### config.mk
export PLATFORM = ihp-sg13g2
export DESIGN_NAME = n_bit_logic_unit
export DESIGN_NICKNAME = d
export VERILOG_FILES = /design/src/rtl/n_bit_logic_unit.sv
export SDC_FILE = /design/constraint.sdc
export NUM_CORES = 1
export LEC_CHECK = 0
export CORE_MARGIN = 20
export CORE_UTILIZATION = 65
export CTS_BUF_LIST = sg13g2_buf_4
export CTS_CLUSTER_DIAMETER = 120
export DETAILED_ROUTE_END_ITERATION = 10
export DONT_BUFFER_PORTS = 1
export GPL_TIMING_DRIVEN = 0
export PLACE_DENSITY = 0.83
export SLEW_MARGIN = 20
export SYNTH_ARGS = -nofsm -noshare
export SYNTH_HDL_FRONTEND = slang
export SYNTH_SLANG_ARGS = --single-unit
### constraint.sdc
create_clock -name clk -period 3.5 [get_ports clk]
set_clock_uncertainty 0.15 [all_clocks]
set_input_delay 0 -clock clk [delete_from_list [all_inputs] [get_ports clk]]
set_output_delay 0 -clock clk [all_outputs]
set_load 0.05 [all_outputs]
### src/rtl/n_bit_logic_unit.sv
// Pipelined WIDTH-bit bitwise logic unit with zero/parity flags and valid/ready flow control.
// Optional LOGIC_UNIT_ACCUM_EN turns op 7 into ACCX (acc ^ A ^ B) with a running accumulator.
module n_bit_logic_unit #(
  parameter int WIDTH  = 8,
  parameter int STAGES = 2
) (
  input  logic             clk,
  input  logic             reset,
  input  logic             in_valid,
  output logic             in_ready,
  input  logic [WIDTH-1:0] A,
  input  logic [WIDTH-1:0] B,
  input  logic [2:0]       op,
  input  logic             enable,
  output logic [WIDTH-1:0] Y,
  output logic             zero,
  output logic             parity,
  output logic             out_valid,
  input  logic             out_ready
);

  typedef struct packed {
    logic [WIDTH-1:0] y;
    logic             z;
    logic             p;
  } beat_t;

  beat_t            data_q [STAGES];
  logic [STAGES-1:0] vld_q;
  beat_t            beat_d;
  logic [WIDTH-1:0] res_d;
  logic             adv;
  logic             accept;

  assign adv    = !vld_q[STAGES-1] || out_ready;
  assign accept = in_valid && adv;

`ifdef LOGIC_UNIT_ACCUM_EN
  logic [WIDTH-1:0] acc_q;
  logic [WIDTH-1:0] acc_d;

  always_comb begin
    acc_d = acc_q;
    if (accept && enable && (op == 3'd7)) begin
      acc_d = res_d;
    end
  end

  always_ff @(posedge clk) begin
    if (reset) begin
      acc_q <= '0;
    end else begin
      acc_q <= acc_d;
    end
  end
`endif

  always_comb begin
    res_d = '0;
    unique case (op)
      3'd0: res_d = A & B;
      3'd1: res_d = A | B;
      3'd2: res_d = A ^ B;
      3'd3: res_d = ~(A ^ B);
      3'd4: res_d = ~(A & B);
      3'd5: res_d = ~(A | B);
      3'd6: res_d = ~A;
`ifdef LOGIC_UNIT_ACCUM_EN
      3'd7: res_d = acc_q ^ A ^ B;
`else
      3'd7: res_d = A;
`endif
    endcase
    if (!enable) begin
      res_d = '0;
    end
  end

  always_comb begin
    beat_d   = '0;
    beat_d.y = res_d;
    beat_d.z = (res_d == '0);
    beat_d.p = ^res_d;
  end

  // Bubbles shift along with beats so latency is fixed at STAGES
  always_ff @(posedge clk) begin
    if (reset) begin
      vld_q <= '0;
      for (int i = 0; i < STAGES; i++) begin
        data_q[i] <= '0;
      end
    end else if (adv) begin
      vld_q[0]  <= in_valid;
      data_q[0] <= beat_d;
      for (int i = 1; i < STAGES; i++) begin
        vld_q[i]  <= vld_q[i-1];
        data_q[i] <= data_q[i-1];
      end
    end
  end

  assign in_ready  = adv;
  assign out_valid = vld_q[STAGES-1];
  assign Y         = data_q[STAGES-1].y;
  assign zero      = data_q[STAGES-1].z;
  assign parity    = data_q[STAGES-1].p;

endmodule

==> results.yml, run 1 <==
outcome:
  status: "complete, but fails checks"
  violations: "negative hold slack"
min_path:
  hp-class: "input port to register"
timing:
  min_period_ns: 2.39
  finalSetupViolCount: 0
  rsz0062_at_grt: "false"
  holdWs_ns: -0.00422
  finalWorstSetupSlack_ns: 1.11
  fmax_mhz: 418
  finalSetupTns_ns: 0
  finalMaxSlewViolations: 0
  relSlewSlack: 0.871
  hold_viol: 1
  drv_fanout: 0
  max_slew.worst_pin.slew_ns: 0.325
  period_share: 0.683
pwr:
  p_leak_nw: 86.9
  comb_power_share: 0.218
  p_int_uw: 480
  swShare: 0.217
  totalPowerFinal_uw: 613
  p_sw_uw: 133
  clkPwrFrac: 0.178
  power_density_nw_per_um2: 158
  ir_drop_uv: 1400
  power_frac_seq: 0.604
global_routing:
  antenna_found_initial: 0
  grt_max_degree: 9
  grt_pass1_vias: 1834
  globalRouteOverflowTotal: 0
  gr-usage-all-layers: 0.0802
  grt_pass1_wl_mm: 11.5
worst_setup_path:
  endpoint_kind: "register"
  path_max_fanout: 8
  worstPathArrival_ns: 2.31
  worstSetupPathType: "input port to register"
  required_ns: 3.42
  crit_path_start_kind: "input port"
die:
  nWellTaps: 0
  die_w_um: 112
  core-area_um2: 4870
  start_util: 0.694
  dieArea_um2: 12600
  rows: 18
  die_h_um: 112
  io_pins: 36
place:
  io_buffer_count: 0
  place_ws_ns: 1.30
  gp_congestion: 0.506
  dpl.hpwl_mm: 5.30
  dp.cells: 270
  place_area_um2: 3640
clock_tree:
  cts_max_path_buffers: 2
  cts_made_buffers: 5
  cts_sinks: 22
  clk_pin_slew_worst_paths_ns: 0.04
  cts_hold_buf: 10
  cts_tree: "done"
  ctsHtreeMaxLevel: 2
  postCtsSetupRepairBufs: 0
  cts_root_buf: "buf_4"
  worstSkewPairLatency_ns: 0.19
  cts_resized: 0
finish:
  layout.cells.non_filler: 287
  final_cell_area_um2: 3880
  syn_to_final_growth_pct: 15.1
  drive_gt1_frac: 0.0906
  post-route-util: 0.798
  insertedDiodeCount: 0
  nets: 311
logic_synthesis:
  synth-seq-cells: 22
  synthCells: 234
  synth_area_leaders: "dfrbpq_1 32%, a21oi_1 9.4%, nand2_1 6.7%"
  synth_area_per_cell_um2: 14.4
  yosysWarningCount: 1
  synth_most_common_cell: "a21oi_1"
  synth_top_area_share: 0.319
  yosys-top-cells-count: "35 x a21oi_1, 31 x nand2_1, 23 x nor2_1, 22 x dfrbpq_1, 20 x o21ai_1"
  netlist_area_um2: 3370
  synth_seq_area_share: 0.319
  yosys.area.top_type: "dfrbpq_1"
  synth.distinct_cells: 26
  ys.flop_type: "dfrbpq_1"
routing:
  wl_per_cell_um: 23.7
  vias: 1799
  drt_iter0_drc: 111
  vias_per_cell: 6.27
  drt_wl_total_mm: 6.79
  drcViolationCount: 0
  dr.pass1.iters: 4
  postRouteAntennaNets: 0
run:
  cap_violations: 0
placed cells by master (no fill, tap or decap):
master and count:
dlygate4sd3_1 10, nand2_2 1, xnor2_1 7, a21oi_1 35, nand3_1 9, buf_1 27
nor2b_2 1, nand2_1 31, a21o_1 8, buf_4 8, dfrbpq_1 22, xor2_1 8
or2_1 1, a22oi_1 1, nor3_1 2, nor2_1 23, buf_16 3, tiehi 22
o21ai_1 20, nand4_1 2, a221oi_1 7, buf_8 5, nor4_2 7, nand3b_1 17
nand2b_2 1, nor2b_1 2, inv_1 7
worst max-delay path, stage by stage:
cell and delay [ns]:
buf_16 0.05, buf_1 0.27, buf_16 0.16, buf_1 0.23, buf_16 0.14, buf_1 0.19, a21oi_1 0.11, o21ai_1 0.10
nand3_1 0.20, xor2_1 0.16, xnor2_1 0.12, xnor2_1 0.11, o21ai_1 0.10, dlygate4sd3_1 0.38
registers in the layout, indices dropped and copies added (netlist names):
signal and cells:
data_q 20, vld_q 2
power by group through the flow:
| stage | logic, mW | clock network [mW] | registers [mW] |
|---|---|---|---|
| floorplan | 0.0994 | 0 | 0.372 |
| global route | 0.148 | 0.120 | 0.371 |
| CTS | 0.132 | 0.110 | 0.370 |
| detailed placement | 0.120 | 0 | 0.374 |
| finish | 0.134 | 0.109 | 0.370 |
| global placement | 0.113 | 0 | 0.374 |
cell type report:
cell class	instances	area [um2]
clock inverters	2	10.9
flip-flops and latches	22	1080
multi-input cells	183	1880
inverters	5	27.2
plain buffers	23	385
tie cells	22	160
fillers	211	983
clock buffers	5	72.6
repair buffers	25	272
final timing paths:
path	from	to	slack, ns	cells past startpoint
worst max-delay path	op[0]	data_q[0][0]	1.11	14
worst min-delay path	A[4]	data_q[0][6]	-0.004	5
worst max register to register	vld_q[1]	data_q[0][1]	1.91	7
worst min register to register	data_q[0][13]	data_q[0][13]	0.14	2
layer usage:
| metal | vias up | wire (um) | GRT usage |
|---|---|---|---|
| Metal4 | 0 | 200 | 0.00195 |
| Metal1 | 915 | - | - |
| Metal2 | 837 | 3470 | 0.204 |
| Metal5 | - | 0 | 0 |
| Metal3 | 47 | 3110 | 0.125 |
logic make-up (layout without fill, tap and decap cells):
logic type	Yosys count	count (layout)	synth area share
flops	22	22	0.319
xor+xnor	15	15	0.0645
simple gates	97	97	0.281
other cells	1	22	0.00215
compound gates	71	71	0.211
buf+inv	28	60	0.122
Note: power is estimated with default switching activity, not from simulation.
==> run 2: changes to the inputs <==
--- a/config.mk
+++ b/config.mk
@@ -6,13 +6,13 @@
 export NUM_CORES = 1
 export LEC_CHECK = 0
 export CORE_MARGIN = 20
-export CORE_UTILIZATION = 65
+export CORE_UTILIZATION = 59
 export CTS_BUF_LIST = sg13g2_buf_4
 export CTS_CLUSTER_DIAMETER = 120
 export DETAILED_ROUTE_END_ITERATION = 10
 export DONT_BUFFER_PORTS = 1
 export GPL_TIMING_DRIVEN = 0
-export PLACE_DENSITY = 0.83
+export PLACE_DENSITY = 0.79
 export SLEW_MARGIN = 20
 export SYNTH_ARGS = -nofsm -noshare
 export SYNTH_HDL_FRONTEND = slang
==> constraint.sdc (replaced) <==
create_clock -name clk -period 2 [get_ports clk]
set_clock_uncertainty 0.15 [all_clocks]
set_input_delay 0 -clock clk [delete_from_list [all_inputs] [get_ports clk]]
set_output_delay 0 -clock clk [all_outputs]
set_load 0.05 [all_outputs]
==> run 2 against run 1 <==
- the flow now finishes without violations
- critical endpoint is now data_q[0][1]
- flip-flop and latch count stayed put
- final cell count is 0.70% higher
- combinational power is 72% higher
- largest cell class unchanged
==> results.yml, run 2 (synthesis results as in run 1) <==
clock_tree:
  cts_tree: "done"
  cts_sinks: 22
  cts_root_buf: "buf_4"
  cts_made_buffers: 5
  cts_max_path_buffers: 2
  ctsHtreeMaxLevel: 2
  clk_pin_slew_worst_paths_ns: 0.04
  worstSkewPairLatency_ns: 0.19
routing:
  drt_iter0_drc: 102
  postRouteAntennaNets: 0
  wl_metal3_mm: 3.00
  vias_per_cell: 6.06
  drt_wl_total_mm: 6.89
  vias: 1750
  drt-metal2-wl_mm: 3.70
  wl_metal4_um: 201
  wl_per_cell_um: 23.9
  drcViolationCount: 0
  dr.pass1.iters: 4
outcome:
  status: "finished, final reports clean"
timing:
  max_slew.worst_pin.slew_ns: 0.259
  min_period_ns: 1.87
  finalMaxSlewViolations: 0
  rsz0062_at_grt: "false"
  hold_viol: 0
  relSlewSlack: 0.897
  finalSetupTns_ns: 0
  fmax_mhz: 534
  period_share: 0.937
  drv_fanout: 0
  finalSetupViolCount: 0
worst_setup_path:
  crit_end: "data_q[0][1]"
  endpoint_kind: "register"
  cp_cell_sequence: "buf_16 > buf_2 > buf_16 > buf_1 > buf_16 > buf_1 > nand3_1 > a21oi_1 > nor4_2 > dlygate4sd3_1 > nand4_1 > a21oi_1"
  slowest_delay_ns: 0.44
  r2r_end: "data_q[0][16]"
  r2r_cells: 6
  r2r-start: "vld_q[1]"
  required_ns: 1.92
  worstPathArrival_ns: 1.79
  worstSetupPathType: "input port to register"
  ff2ff_setup_slack_ns: 0.46
  cp_slowest_cell: "dlygate4sd3_1"
  path_common_cell: "buf_16"
  setup.worst_path.start: "op[0]"
  crit_path_start_kind: "input port"
  path_max_fanout: 8
global_routing:
  grt_pass1_wl_mm: 11.4
  antenna_found_initial: 0
  grt_max_degree: 9
  globalRouteOverflowTotal: 0
  grt_pass1_vias: 1774
  gr-usage-all-layers: 0.0746
pwr:
  p_leak_nw: 114
  power_density_nw_per_um2: 273
  ir_drop_uv: 2790
finish:
  largest_reg_flops: 20
  final_common_cell: "a21oi_1"
  regMostFlops: "data_q"
  drive_gt1_frac: 0.0934
  nets: 313
  post-route-util: 0.724
  insertedDiodeCount: 0
  layout_common_cells: "35 x a21oi_1, 31 x nand2_1, 26 x buf_1"
  syn_to_final_growth_pct: 16.1
  largest_registers: "data_q (20), vld_q (2)"
die:
  die_h_um: 116
  dieArea_um2: 13400
  nWellTaps: 0
  die_w_um: 116
  core-area_um2: 5410
  io_pins: 36
  start_util: 0.624
  rows: 19
place:
  dpl.hpwl_mm: 5.33
  io_buffer_count: 0
  gp_congestion: 0.497
run:
  cap_violations: 0
min_path:
  hp-class: "input port to register"
  worstHoldStart: "A[0]"
run 2: cell types whose count changed in the layout (fill, tap and decap cells not counted), sizes merged:
cell	previous run	this run
dlygate4sd3	10	12
run 2: critical path, delay by kind of cell:
family                 cells  cell delay, ns
buffers and inverters      7            1.23
AOI/OAI and AO/OA          2            0.16
and+or+nand+nor            3            0.39
run 2: per-layer routing:
| layer | share of wire | up-vias | global-route usage |
|---|---|---|---|
| Metal1 | - | 926 | - |
| Metal2 | 0.54 | 774 | 0.198 |
| Metal3 | 0.43 | 50 | 0.112 |
| Metal4 | 0.029 | 0 | 0 |
| Metal5 | 0 | - | 0 |
run 2: area by class of cell:
| cell class | instances | area [um2] |
|---|---|---|
| flip-flops and latches | 22 | 1080 |
| plain buffers | 23 | 385 |
| multi-input cells | 183 | 1880 |
| clock inverters | 2 | 10.9 |
| tie cells | 22 | 160 |
| clock buffers | 5 | 72.6 |
| repair buffers | 27 | 307 |
| fillers | 275 | 1500 |
| inverters | 5 | 27.2 |
run 2: through the flow:
stage / std cells / total power [mW] / instance area [um2] / setup slack [ns] / hold WS [ns]
2_1_floorplan: 255 / 0.825 / 3530 / 0.733 / -0.0973
3_3_place_gp: 255 / 0.853 / 3530 / 0.576 / -0.0931
3_5_place_dp: 270 / 0.864 / 3640 / -0.151 / -0.0858
4_1_cts: 289 / 1.07 / 3920 / 0.0148 / 0.00454
5_1_grt: 289 / 1.12 / 3920 / 0.0103 / 0.0195
6_report: 289 / 1.07 / 3920 / 0.126 / 0.00556
run 2: worst min-delay path by stage:
stage | end | slack (ns) | cells after the start
global placement | data_q[0][18] | -0.09 | 1
floorplan | data_q[0][18] | -0.1 | 1
global route | data_q[0][2] | 0.02 | 5
detailed placement | data_q[0][18] | -0.09 | 1
CTS | data_q[0][1] | 0.005 | 6
finish | data_q[0][1] | 0.006 | 6
run 2: power by group:
part | internal [mW] | switching, mW | total [mW]
clock network | 0.0951 | 0.0978 | 0.193
logic | 0.114 | 0.117 | 0.231
registers | 0.630 | 0.0165 | 0.647
run 2: timing repair:
action | 4_1_cts | 5_1_grt
endpoints found under the setup margin | 0 | 2
gates resized for setup | 0 | 1
hold endpoints to repair | 9 | 0
setup buffers | 0 | 0
hold buffers | 12 | 0
